**config.mk**
```make
export PLATFORM = ihp-sg13g2
export DESIGN_NAME = dm_arbiter
export DESIGN_NICKNAME = d
export VERILOG_FILES = /design/src/rtl/dm_arb_pkg.sv /design/src/rtl/rr_arb2.sv /design/src/rtl/dm_arbiter.sv
export SDC_FILE = /design/constraint.sdc
export NUM_CORES = 1
export LEC_CHECK = 0
export ABC_AREA = 1
export ABC_CLOCK_PERIOD_IN_PS = 1400
export BUFFER_PORTS_ARGS = -buffer_cell sg13g2_buf_2
export CORE_MARGIN = 17
export CORE_UTILIZATION = 39
export DETAILED_ROUTE_END_ITERATION = 10
export PLACE_DENSITY = 0.68
export SLEW_MARGIN = 5
export SYNTH_ARGS = -nofsm -noshare
export SYNTH_HDL_FRONTEND = slang
export SYNTH_SLANG_ARGS = --single-unit
```
**constraint.sdc**
```tcl
create_clock -name clk -period 1.4 [get_ports clk]
set_input_delay 0.14 -clock clk [delete_from_list [all_inputs] [get_ports clk]]
set_output_delay 0.14 -clock clk [all_outputs]
set_load 0.005 [all_outputs]
```
**src/rtl/dm_arb_pkg.sv**
```systemverilog
// Shared types and constants for the two-master data-memory arbiter.
// Holds the FSM state encoding, port ids, default depth and the address check.
package dm_arb_pkg;

  typedef enum logic [1:0] {
    IDLE   = 2'd0,
    ACCESS = 2'd1,
    RESP   = 2'd2
  } state_t;

  localparam logic M0 = 1'b0;
  localparam logic M1 = 1'b1;

  localparam int DEFAULT_DEPTH = 256;

  // An access is legal only when it is word aligned and inside the memory.
  function automatic logic addr_ok(input logic [31:0] addr, input logic [31:0] limit);
    return (addr < limit) && (addr[1:0] == 2'b00);
  endfunction

endpackage

```
**src/rtl/rr_arb2.sv**
```systemverilog
// Two-way round-robin picker: a lone requester wins, a tie goes to the
// port that was not granted last.
module rr_arb2
  import dm_arb_pkg::*;
(
  input  logic [1:0] req,
  input  logic       last,
  output logic       win,
  output logic       any
);

  // Winner selection from the request pair and the last-granted pointer.
  always_comb begin
    win = M0;
    any = |req;
    case (req)
      2'b01:   win = M0;
      2'b10:   win = M1;
      2'b11: begin
        if (last == M0) begin
          win = M1;
        end else begin
          win = M0;
        end
      end
      default: win = M0;
    endcase
  end

endmodule

```
**src/rtl/dm_arbiter.sv**
```systemverilog
// Arbitrates CPU (m0) and DMA (m1) accesses onto one data-memory port,
// one access at a time through IDLE -> ACCESS -> RESP.
module dm_arbiter
  import dm_arb_pkg::*;
#(
  parameter int DEPTH = DEFAULT_DEPTH
) (
  input  logic        clk,
  input  logic        rst_n,
  input  logic        m0_req,
  input  logic        m0_we,
  input  logic [31:0] m0_addr,
  input  logic [31:0] m0_wdata,
  output logic        m0_gnt,
  output logic        m0_rvalid,
  output logic [31:0] m0_rdata,
  output logic        m0_err,
  input  logic        m1_req,
  input  logic        m1_we,
  input  logic [31:0] m1_addr,
  input  logic [31:0] m1_wdata,
  output logic        m1_gnt,
  output logic        m1_rvalid,
  output logic [31:0] m1_rdata,
  output logic        m1_err,
  output logic [31:0] mem_addr,
  output logic [31:0] mem_wdata,
  output logic        mem_w,
  output logic        mem_r,
  input  logic [31:0] mem_rdata
);

  localparam logic [31:0] ADDR_LIMIT = 32'(4 * DEPTH);

  state_t      state_r;
  state_t      state_next_s;

  logic        last_r;
  logic        id_r;
  logic        we_r;
  logic        ok_r;

  logic [1:0]  req_s;
  logic        win_s;
  logic        any_s;
  logic        start_s;
  logic        sel_we_s;
  logic [31:0] sel_addr_s;
  logic [31:0] sel_wdata_s;
  logic        sel_ok_s;

  logic [1:0]  gnt_r;
  logic [1:0]  rvalid_r;
  logic [1:0]  err_r;
  logic [31:0] m0_rdata_r;
  logic [31:0] m1_rdata_r;
  logic [31:0] mem_addr_r;
  logic [31:0] mem_wdata_r;
  logic        mem_w_r;
  logic        mem_r_r;

  assign req_s = {m1_req, m0_req};

  rr_arb2 u_rr (
    .req  (req_s),
    .last (last_r),
    .win  (win_s),
    .any  (any_s)
  );

  // Requests are only looked at in IDLE; anything else is ignored, not queued.
  assign start_s = (state_r == IDLE) && any_s;

  // Mux the winning master's transaction fields.
  always_comb begin
    sel_we_s    = m0_we;
    sel_addr_s  = m0_addr;
    sel_wdata_s = m0_wdata;
    if (win_s == M1) begin
      sel_we_s    = m1_we;
      sel_addr_s  = m1_addr;
      sel_wdata_s = m1_wdata;
    end else begin
      sel_we_s    = m0_we;
      sel_addr_s  = m0_addr;
      sel_wdata_s = m0_wdata;
    end
    sel_ok_s = addr_ok(sel_addr_s, ADDR_LIMIT);
  end

  // Next-state logic.
  always_comb begin
    state_next_s = state_r;
    case (state_r)
      IDLE: begin
        if (any_s) begin
          state_next_s = ACCESS;
        end else begin
          state_next_s = IDLE;
        end
      end
      ACCESS:  state_next_s = RESP;
      RESP:    state_next_s = IDLE;
      default: state_next_s = IDLE;
    endcase
  end

  // State register.
  always_ff @(posedge clk) begin
    if (!rst_n) begin
      state_r <= IDLE;
    end else begin
      state_r <= state_next_s;
    end
  end

  // Transaction context and round-robin pointer; the pointer moves only on a grant.
  always_ff @(posedge clk) begin
    if (!rst_n) begin
      last_r <= M1;
      id_r   <= M0;
      we_r   <= 1'b0;
      ok_r   <= 1'b0;
    end else if (start_s) begin
      last_r <= win_s;
      id_r   <= win_s;
      we_r   <= sel_we_s;
      ok_r   <= sel_ok_s;
    end else begin
      last_r <= last_r;
      id_r   <= id_r;
      we_r   <= we_r;
      ok_r   <= ok_r;
    end
  end

  // Registered outputs: strobes are set on the edge that enters ACCESS so they
  // are high for exactly the ACCESS cycle; responses likewise cover RESP.
  always_ff @(posedge clk) begin
    if (!rst_n) begin
      gnt_r       <= 2'b00;
      rvalid_r    <= 2'b00;
      err_r       <= 2'b00;
      m0_rdata_r  <= 32'h0000_0000;
      m1_rdata_r  <= 32'h0000_0000;
      mem_addr_r  <= 32'h0000_0000;
      mem_wdata_r <= 32'h0000_0000;
      mem_w_r     <= 1'b0;
      mem_r_r     <= 1'b0;
    end else begin
      gnt_r      <= 2'b00;
      rvalid_r   <= 2'b00;
      err_r      <= 2'b00;
      m0_rdata_r <= 32'h0000_0000;
      m1_rdata_r <= 32'h0000_0000;
      mem_w_r    <= 1'b0;
      mem_r_r    <= 1'b0;
      if (start_s) begin
        gnt_r[win_s] <= 1'b1;
        mem_addr_r   <= sel_addr_s;
        mem_wdata_r  <= sel_wdata_s;
        mem_w_r      <= sel_ok_s & sel_we_s;
        mem_r_r      <= sel_ok_s & ~sel_we_s;
      end else if (state_r == ACCESS) begin
        rvalid_r[id_r] <= 1'b1;
        err_r[id_r]    <= ~ok_r;
        if (id_r == M1) begin
          m1_rdata_r <= (ok_r && !we_r) ? mem_rdata : 32'h0000_0000;
        end else begin
          m0_rdata_r <= (ok_r && !we_r) ? mem_rdata : 32'h0000_0000;
        end
      end else begin
        mem_addr_r  <= mem_addr_r;
        mem_wdata_r <= mem_wdata_r;
      end
    end
  end

  assign m0_gnt    = gnt_r[0];
  assign m1_gnt    = gnt_r[1];
  assign m0_rvalid = rvalid_r[0];
  assign m1_rvalid = rvalid_r[1];
  assign m0_err    = err_r[0];
  assign m1_err    = err_r[1];
  assign m0_rdata  = m0_rdata_r;
  assign m1_rdata  = m1_rdata_r;
  assign mem_addr  = mem_addr_r;
  assign mem_wdata = mem_wdata_r;
  assign mem_w     = mem_w_r;
  assign mem_r     = mem_r_r;

endmodule

```
==> run metrics, run 1 <==
status=finished, violations left; failing checks=fanout limit; Die ar.=42000 um2; Pleak=789 nW; CTS tree=done; register area=6960 um2; clk sinks=142; Peak Freq=788 MHz; PortBufs=approximately 300; CP Launch Type=flop; post-synthesis simple-gate area fraction=0.219; multi-input logic area=3510 um2; Worst R2R End=ok_r; Ant. Diodes=0; library cells used by synthesis=24; critical path type=reg -> reg; vias in the first global route=approximately 6500; relative slew slack=0.906; fin area=roughly 18000 um2; Synth Area per Inst=about 17 um2; drt via density=4.95; Worst Skew=between 0.01 and 0.015 ns; CP arrival=1.51 ns; H-tree levels=5; Final Hold Viols=0; RSZ-0062 raised after global routing=no; placed instance area=15300 um2; DRT iter0 DRCs=around 310; Critical Path Start=last_r; DP Worst Slack=0.0853 ns; Critical Path RT=about 1.6 ns; RR Startpoint=last_r; Top Layer Used=Metal5; Non-Filler Instances=between 1000 and 1500; R2R depth=12; worst hold path type=in -> reg; total power=11.8 mW; Antenna Violating Nets Remaining=0; Cell Area, Synth=11400 um2; Post-synth top cells=dfrbpq_1, nand2_1, o21ai_1, nor3_1, inv_1; Initial Util=0.402; GPL Wtd Cong=0.590; Synth area leader=dfrbpq_1; cell count after placement=1130; Worst-path clk slew=0.03 ns; synth warn=1; post-synthesis compound-gate area fraction=0.0886; grt ovf=0; Tapcells=0; R2R Setup Slk=0.13 ns; Area Overhead vs Synth=59.2%; largest net degree at the start of global routing=17; Critical Path Sink=ok_r; via count=6306; initial antenna violation count=0; WL Metal4=1090 um; Top FF cell, synth=dfrbpq_1; Global Route Usage Sum=0.101; Die Wd=205 um; drt pass-1 iters=5; I/O pin count=302; Die Span Y=a little over 200 um; wire per inst=25.5 um; # DRC=0; CTS root buf=buf_8; # rows=44; crit-path max FO=8; TNS Setup=0 ns; Area contributors post-synth=dfrbpq_1, o21ai_1, nand2_1; largest family of logic cells by synthesized area=simple AND/OR/NAND/NOR gates; DR WL Metal3=14700 um; Nets=1427; synthesized netlist cell count=656; Seq/Total Area, Yosys=0.610; fin util=0.641; PwrDens=roughly 650 nW/um2; Setup violations, final=0; xor-xnor portion of the synthesized cell area=0; Pins Over Slew Limit=0; hold slack=0.00390 ns; worst vdd ir=0.0170 V; setup ws final=approximately 0.13 ns; Worst setup EP type=flop; CTS max path bufs=3; pins over their fanout limit=1; flop and latch count out of synthesis=142; mux contribution to synthesized area=0; worst slew pin tran=0.235 ns; wl on Metal2=16700 um; CORE AREA=about 28000 um2; Clk Latency, worst-skew pair=0.37 ns; CTS Buf Count=a little under 50; fillers=1390; area share of the largest cell type after synthesis=0.610; most common cell in the netlist=dfrbpq_1; final WL=32500 um; Min Clock Period, post-route=1.27 ns; first-pass GRT wire length=47700 um; hpwl dp=23400 um; # Post-CTS Setup Buffers=0; Tcrit/Tclk final=0.907; max cap viols=0; fraction of layout cells with a size suffix above 1=0.312
-- cells by family after synthesis --
family                 after synthesis
buffers and inverters              104
AND/OR/NAND/NOR                    299
flip-flops                         142
other                                1
AO/OA/AOI/OAI                      110
-- how the worst min path moves through the flow --
stage                 startpoint       endpoint  slack (ns)  depth (start not counted)
CTS                 m1_wdata[20]  mem_wdata[20]      0.0004                          3
detailed placement  mem_addr[28]   mem_addr[28]        0.28                          2
floorplan           mem_rdata[0]    m0_rdata[0]        0.24                          2
global placement    mem_wdata[5]   mem_wdata[5]        0.28                          2
finish                     rst_n    rvalid_r[1]       0.004                          3
global route         m1_wdata[4]   mem_wdata[4]       0.001                          3
-- cells in the final DEF, fill, tap and decap left out, types with 16 or more instances in the layout --
master / n
buf_2: 317
nand3_1: 18
tiehi: 142
buf_1: 52
dfrbpq_1: 142
inv_1: 71
nand2_1: 114
nor3_1: 67
buf_8: 39
o21ai_1: 106
nor2_1: 54
dlygate4sd3_1: 80
buf_16: 16
-- routing by layer --
metal / track usage / up-vias
Metal5: 0 / -
Metal4: 0.00338 / 2
Metal1: - / 3310
Metal3: 0.164 / 165
Metal2: 0.244 / 2829
-- state kept, by name, indices dropped and copies added, names as in the netlist --
register and count:
id_r 1, ok_r 1, last_r 1, rvalid_r 2, err_r 2, state_r 2, m1_rdata 32, we_r 1
m0_rdata 32, mem_w 1, mem_addr 32, mem_wdata 32, mem_r 1, gnt_r 2
-- layout make-up --
class	instances	area share
sequential	142	0.383
clock buffer	49	0.0829
multi-input combinational	409	0.194
inverter	59	0.0181
clock inverter	14	0.00420
timing repair buffer	458	0.261
tie	142	0.0568
-- power by group --
part           switching (mW)  internal, mW
Combinational           0.511         0.513
Sequential             0.0745          5.76
Clock                    1.48          3.41
Total                    2.07          9.68
-- what timing repair did --
action / in CTS / in global routing
gates resized for setup: 0 / 1
hold buffers: 75 / 5
setup endpoints to repair: 0 / 12
hold endpoints to repair: 98 / 4
-- critical path, stage by stage (launching register included) --
cell and delay [ns]:
dfrbpq_1 0.19, nand2_2 0.11, nand2_2 0.11, buf_2 0.14, buf_2 0.11, nand2b_1 0.06
nand2_1 0.05, nand2_1 0.06, nor2_1 0.06, nand2_1 0.05, nor2_1 0.10, nand2_1 0.08
nand2_1 0.04
(Power assumes the default switching activity.)
==> run 2: changes to the inputs <==
Settings changed: PLACE_DENSITY 0.68 to 0.73.
==> run 2 against run 1 <==
Effect of this change:
- the flow still finishes with violations (fanout limit)
- utilization up 1.1 points
- wire length up 3.8%
- first-iteration DRC count up 0.32%
- clock power about the same
- design area up 1.7%
- via count up 2.0%
- global-route usage up 0.57 points
- non-clock buffer count up 25
- hold slack better by 0.014 ns
- largest cell class unchanged
- largest power group unchanged
==> run metrics, run 2 (synthesis gave the netlist of run 1 again) <==
status=finished, violations left (unchanged); failing checks=fanout limit (unchanged); CTS Buf Count=49 (unchanged); Hold Crit Depth=3 (unchanged); PortBufs=301 (unchanged); Slowest Stage Delay on Critical Path=0.22 ns (was 0.19 ns); multi-input logic area=3530 um2 (was 3510 um2); Buf+Inv Stages, Crit Path=3 (was 2); # rows=44 (unchanged); PwrDens=638 nW/um2 (was 647 nW/um2); max cap viols=0 (unchanged); wire per inst=26.0 um (was 25.5 um); Worst-path clk slew=0.03 ns (about the same); relative slew slack=0.900 (was 0.906); Pleak=785 nW (was 789 nW); CP Launch Type=flop (unchanged); fin area=18500 um2 (was 18200 um2); setup ws final=0.0962 ns (was 0.130 ns); Nets=1452 (was 1427); CTS root buf=buf_8 (unchanged); grt ovf=0 (unchanged); first-pass GRT wire length=50000 um (was 47700 um); via count=6431 (was 6306); Worst setup EP type=flop (unchanged); Die ar.=42000 um2 (unchanged); Clk Latency, worst-skew pair=0.37 ns (about the same); CTS max path bufs=3 (unchanged); placed instance area=15200 um2 (was 15300 um2); largest net degree at the start of global routing=17 (unchanged); drt pass-1 iters=4 (was 5); Setup violations, final=0 (unchanged); worst slew pin tran=0.250 ns (was 0.235 ns); GPL Wtd Cong=0.613 (was 0.590); Global Route Usage Sum=0.106 (was 0.101); # DRC=0 (unchanged); initial antenna violation count=0 (unchanged); Non-Filler Instances=1298 (was 1273); CP delay by family, top=buffers and inverters (was simple AND/OR/NAND/NOR gates); Tapcells=0 (unchanged); Peak Freq=767 MHz (was 788 MHz); Pins Over Slew Limit=0 (unchanged); clk sinks=142 (unchanged); Crit path depth=7 (was 12); commonest non-fill, non-tap cells in the layout=buf_2, dfrbpq_1, tiehi, nand2_1, o21ai_1 (unchanged); register area=6960 um2 (unchanged); Antenna Violating Nets Remaining=0 (unchanged); CTS tree=done (unchanged); cell chain of the critical path=nand2_2 > nand2_2 > buf_2 > buf_1 > buf_1 > o21ai_1 > o21ai_1 (was nand2_2 > nand2_2 > buf_2 > buf_2 > nand2b_1 > nand2_1 > nand2_1 > nor2_1 > nand2_1 > nor2_1 > nand2_1 > nand2_1); Tcrit/Tclk final=0.931 (was 0.907); DRT iter0 DRCs=315 (was 314); worst hold path type=in -> reg (unchanged); fraction of layout cells with a size suffix above 1=0.301 (was 0.312); Worst Skew=0.00890 ns (was 0.0145 ns); I/O pin count=302 (unchanged); Crit-path slowest cell=buf_1 (was dfrbpq_1); H-tree levels=5 (unchanged); R2R Setup Slk=0.1 ns (was 0.13 ns); Die Span Y=205 um (unchanged); commonest non-fill, non-tap cell in the layout=buf_2 (unchanged); Initial Util=0.402 (unchanged); final WL=33700 um (was 32500 um); crit-path max FO=8 (unchanged); worst vdd ir=0.0119 V (was 0.0170 V); Area Overhead vs Synth=61.9% (was 59.2%); cell count after placement=1128 (was 1130); CP arrival=1.52 ns (was 1.51 ns); Min Clock Period, post-route=1.30 ns (was 1.27 ns); Ant. Diodes=0 (unchanged); critical path type=reg -> reg (unchanged); Die Wd=205 um (unchanged); fillers=1321 (was 1390); Critical Path RT=1.62 ns (was 1.64 ns); drt via density=4.95 (about the same); hpwl dp=23200 um (was 23400 um); Final Hold Viols=0 (unchanged); vias in the first global route=6790 (was 6503); CORE AREA=28300 um2 (unchanged); pins over their fanout limit=1 (unchanged); DP Worst Slack=0.0163 ns (was 0.0853 ns); R2R depth=7 (was 12)
## run 2: cell types whose count changed in the layout (fill, tap and decap cells not counted)
cell           delta
nand2_1           -1
buf_4             +1
dlygate4sd3_1    +20
nor3_1            -2
nor3_2            +2
nor2_2            -1
buf_8             -4
nor2_1            +1
buf_2             -5
buf_1            +13
nand2_2           +1
## run 2: final cells by class
class / instances / area share
Sequential cell: 142 / 0.377
Timing Repair Buffer: 483 / 0.273
Multi-Input combinational cell: 409 / 0.191
Clock buffer: 49 / 0.0815
Tie cell: 142 / 0.0558
Inverter: 59 / 0.0178
Clock inverter: 14 / 0.00413
## run 2: through the flow
step	hold slack [ns]	power (mW)	util	TNS (ns)
global route	0.00300	12.1	0.651	-0.0388
CTS	0.000702	11.8	0.648	0
finish	0.0183	11.8	0.651	0
floorplan	0.241	6.30	-	0
global placement	0.277	6.70	0.535	0
detailed placement	0.279	6.72	0.535	0
## run 2: path summary, 6_finish.rpt
path                startpoint            end
setup / recovery        last_r    mem_addr[5]
hold / removal    m1_wdata[11]  mem_wdata[11]
setup reg to reg        last_r    mem_addr[5]
hold reg to reg           we_r           we_r
## run 2: worst register-to-register path, stage by stage, from the launching register on
cell      delay, ns
dfrbpq_1       0.19
nand2_2        0.11
nand2_2        0.09
buf_2          0.12
buf_1          0.19
buf_1          0.22
o21ai_1        0.12
o21ai_1        0.13
## run 2: timing repair
| action | CTS | global route |
|---|---|---|
| resized for setup | 0 | 5 |
| hold endpoints to repair | 103 | 2 |
| setup buffers | 0 | 7 |
| hold buffers | 98 | 2 |
| endpoints found under the setup margin | 0 | 13 |
## run 2: report_power, final
| group | internal, mW | switching (mW) | total, mW |
|---|---|---|---|
| Combinational | 0.541 | 0.532 | 1.07 |
| Clock | 3.41 | 1.46 | 4.88 |
| Sequential | 5.76 | 0.0740 | 5.83 |
## run 2: layer usage
metal | vias to the layer above | GRT usage | share of wire | routed length, um
Metal3 | 209 | 0.168 | 0.44 | 14800
Metal1 | 3370 | - | - | -
Metal2 | 2850 | 0.258 | 0.51 | 17400
Metal4 | 2 | 0.0105 | 0.046 | 1570
Metal5 | - | 0 | 0.00050 | 17
==> run 3: changes to the inputs <==
Settings changed: HOLD_SLACK_MARGIN from default to 0.08.
==> run 3 against run 2 <==
Effect of this change:
- largest cell class unchanged
- count of clock-buffer cells in the layout unchanged
- hold slack improved by 0.086 ns
- clock skew about the same
- critical path depth decreased by 1
- flip-flop and latch count unchanged
- power increased by 1.0%
- via count increased by 7.3%
- the flow still finishes with violations (fanout limit)
- die area unchanged
==> run metrics, run 3 (synthesis gave the netlist of run 1 again) <==
PortBufs=301 (unchanged); Clock power frac=0.410 (was 0.414); final WL=36000 um (was 33700 um); critical path type=reg -> reg (unchanged); placed instance area=15200 um2 (unchanged); # DRC=0 (unchanged); Critical Path Sink=mem_addr[13] (was mem_addr[5]); GPL Wtd Cong=0.613 (unchanged); Final Hold Viols=0 (unchanged); PwrDens=621 nW/um2 (was 638 nW/um2); sequential share of power=0.490 (was 0.495); RSZ-0062 raised after global routing=yes; Peak Freq=760 MHz (was 767 MHz); commonest non-fill, non-tap cell in the layout=buf_2 (unchanged); Net Sw Frac=0.178 (was 0.176); Worst R2R End=mem_addr[13] (was mem_addr[5]); Tapcells=0 (unchanged); drt via density=5.15 (was 4.95); I/O pin count=302 (unchanged); Die Span Y=205 um (unchanged); largest net degree at the start of global routing=17 (unchanged); Nets=1495 (was 1452); Setup violations, final=0 (unchanged); CP Launch Type=flop (unchanged); CTS Buf Count=49 (unchanged); Hold Crit Start=m1_addr[11] (was m1_wdata[11]); TNS Setup=0 ns (unchanged); drt pass-1 iters=4 (unchanged); Die ar.=42000 um2 (unchanged); crit-path max FO=7 (was 8); worst vdd ir=0.0117 V (was 0.0119 V); fin util=0.677 (was 0.651); Pins Over Slew Limit=0 (unchanged); status=finished, violations left (unchanged); # rows=44 (unchanged); Worst Skew=0.00904 ns (was 0.00890 ns); DRT iter0 DRCs=440 (was 315); CP arrival=1.53 ns (was 1.52 ns); vias in the first global route=7083 (was 6790); CTS tree=done (unchanged); Pleak=761 nW (was 785 nW); hpwl dp=23200 um (unchanged); relative slew slack=0.897 (was 0.900); RR Startpoint=last_r (unchanged); first-pass GRT wire length=53300 um (was 50000 um); hold slack=0.105 ns (was 0.0183 ns); H-tree levels=5 (unchanged); Worst-path clk slew=0.03 ns (about the same); Clk Latency, worst-skew pair=0.37 ns (about the same); wl on Metal2=18300 um (was 17400 um); worst slew pin tran=0.258 ns (was 0.250 ns); Critical Path RT=1.61 ns (was 1.62 ns); CTS max path bufs=3 (unchanged); Antenna Violating Nets Remaining=0 (unchanged); via count=6903 (was 6431); CORE AREA=28300 um2 (unchanged); Area Overhead vs Synth=68.2% (was 61.9%); pins over their fanout limit=1 (unchanged); fraction of layout cells with a size suffix above 1=0.294 (was 0.301); CTS root buf=buf_8 (unchanged); Die Wd=205 um (unchanged); Int Power=9.79 mW (was 9.71 mW); max cap viols=0 (unchanged); Tcrit/Tclk final=0.939 (was 0.931); Min Clock Period, post-route=1.32 ns (was 1.30 ns); clk sinks=142 (unchanged); R2R Setup Slk=0.08 ns (was 0.1 ns); combinational fraction of design power=0.099 (was 0.091); grt ovf=0 (unchanged); wire per inst=26.9 um (was 26.0 um); WL Metal4=2540 um (was 1570 um); Initial Util=0.402 (unchanged); Critical Path Start=last_r (unchanged); switching pwr=2.11 mW (was 2.07 mW); DR WL Metal3=15100 um (was 14800 um); Ant. Diodes=0 (unchanged); total power=11.9 mW (was 11.8 mW); commonest non-fill, non-tap cells in the layout=buf_2, dlygate4sd3_1, dfrbpq_1, tiehi, nand2_1 (was buf_2, dfrbpq_1, tiehi, nand2_1, o21ai_1); fin area=19200 um2 (was 18500 um2); Global Route Usage Sum=0.114 (was 0.106); initial antenna violation count=0 (unchanged); worst hold path type=in -> reg (unchanged); failing checks=fanout limit (unchanged); Worst setup EP type=flop (unchanged); R2R depth=6 (was 7)
==> run 3: changes by cell type in the layout (fill, tap and decap cells not counted) <==
cell	previous run	this run
buf_1	65	61
buf_2	312	315
dlygate4sd3_1	100	144
==> run 3: power by group through the flow <==
stage,sequential (mW),combinational [mW],clock [mW]
3_3_place_gp,5.87,0.836,0
6_report,5.84,1.18,4.88
2_1_floorplan,5.86,0.441,0
5_1_grt,5.85,1.28,5.14
4_1_cts,5.83,1.11,4.91
3_5_place_dp,5.87,0.844,0
==> run 3: metrics by stage <==
step	worst slack [ns]	instances
after floorplan	0.363	797
after global placement	0.155	1127
after detailed placement	0.0163	1128
after CTS	0.0303	1335
after global routing	-0.0195	1341
final	0.0848	1341
==> run 3: layer usage <==
metal   global-route usage  up-vias  share of wire
Metal5                   0        -         0.0017
Metal4              0.0155        8          0.070
Metal3               0.170      332           0.42
Metal2               0.284     3112           0.51
Metal1                   -     3451              -
==> run 3: area by class of cell <==
cell class | instances | area, um2
fillers | 1250 | 9160
flip-flops and latches | 142 | 6960
repair buffers | 526 | 5760
multi-input cells | 409 | 3530
clock buffers | 49 | 1500
tie cells | 142 | 1030
inverters | 59 | 328
clock inverters | 14 | 76.2
==> run 3: what timing repair did <==
item / CTS / global route
endpoints found under the hold margin: 130 / 0
resized for setup: 0 / 8
endpoints found under the setup margin: 0 / 18
setup buffers: 0 / 6
hold buffers: 144 / 0
==> run 3: worst min-delay path by stage <==
stage	endpoint	slack, ns	cells past startpoint
2_1_floorplan	m0_rdata[0]	0.24	2
3_3_place_gp	mem_wdata[5]	0.28	2
3_5_place_dp	mem_wdata[3]	0.28	2
4_1_cts	mem_addr[17]	0.08	5
5_1_grt	mem_addr[29]	0.10	4
6_report	mem_addr[11]	0.10	4
==> run 3: critical path, cell delays in order, from the launching register on <==
cell and delay [ns]:
dfrbpq_1 0.19, nand2_2 0.10, buf_1 0.16, nand3b_1 0.08, nand2_1 0.09, dlygate4sd3_1 0.40, o21ai_1 0.14
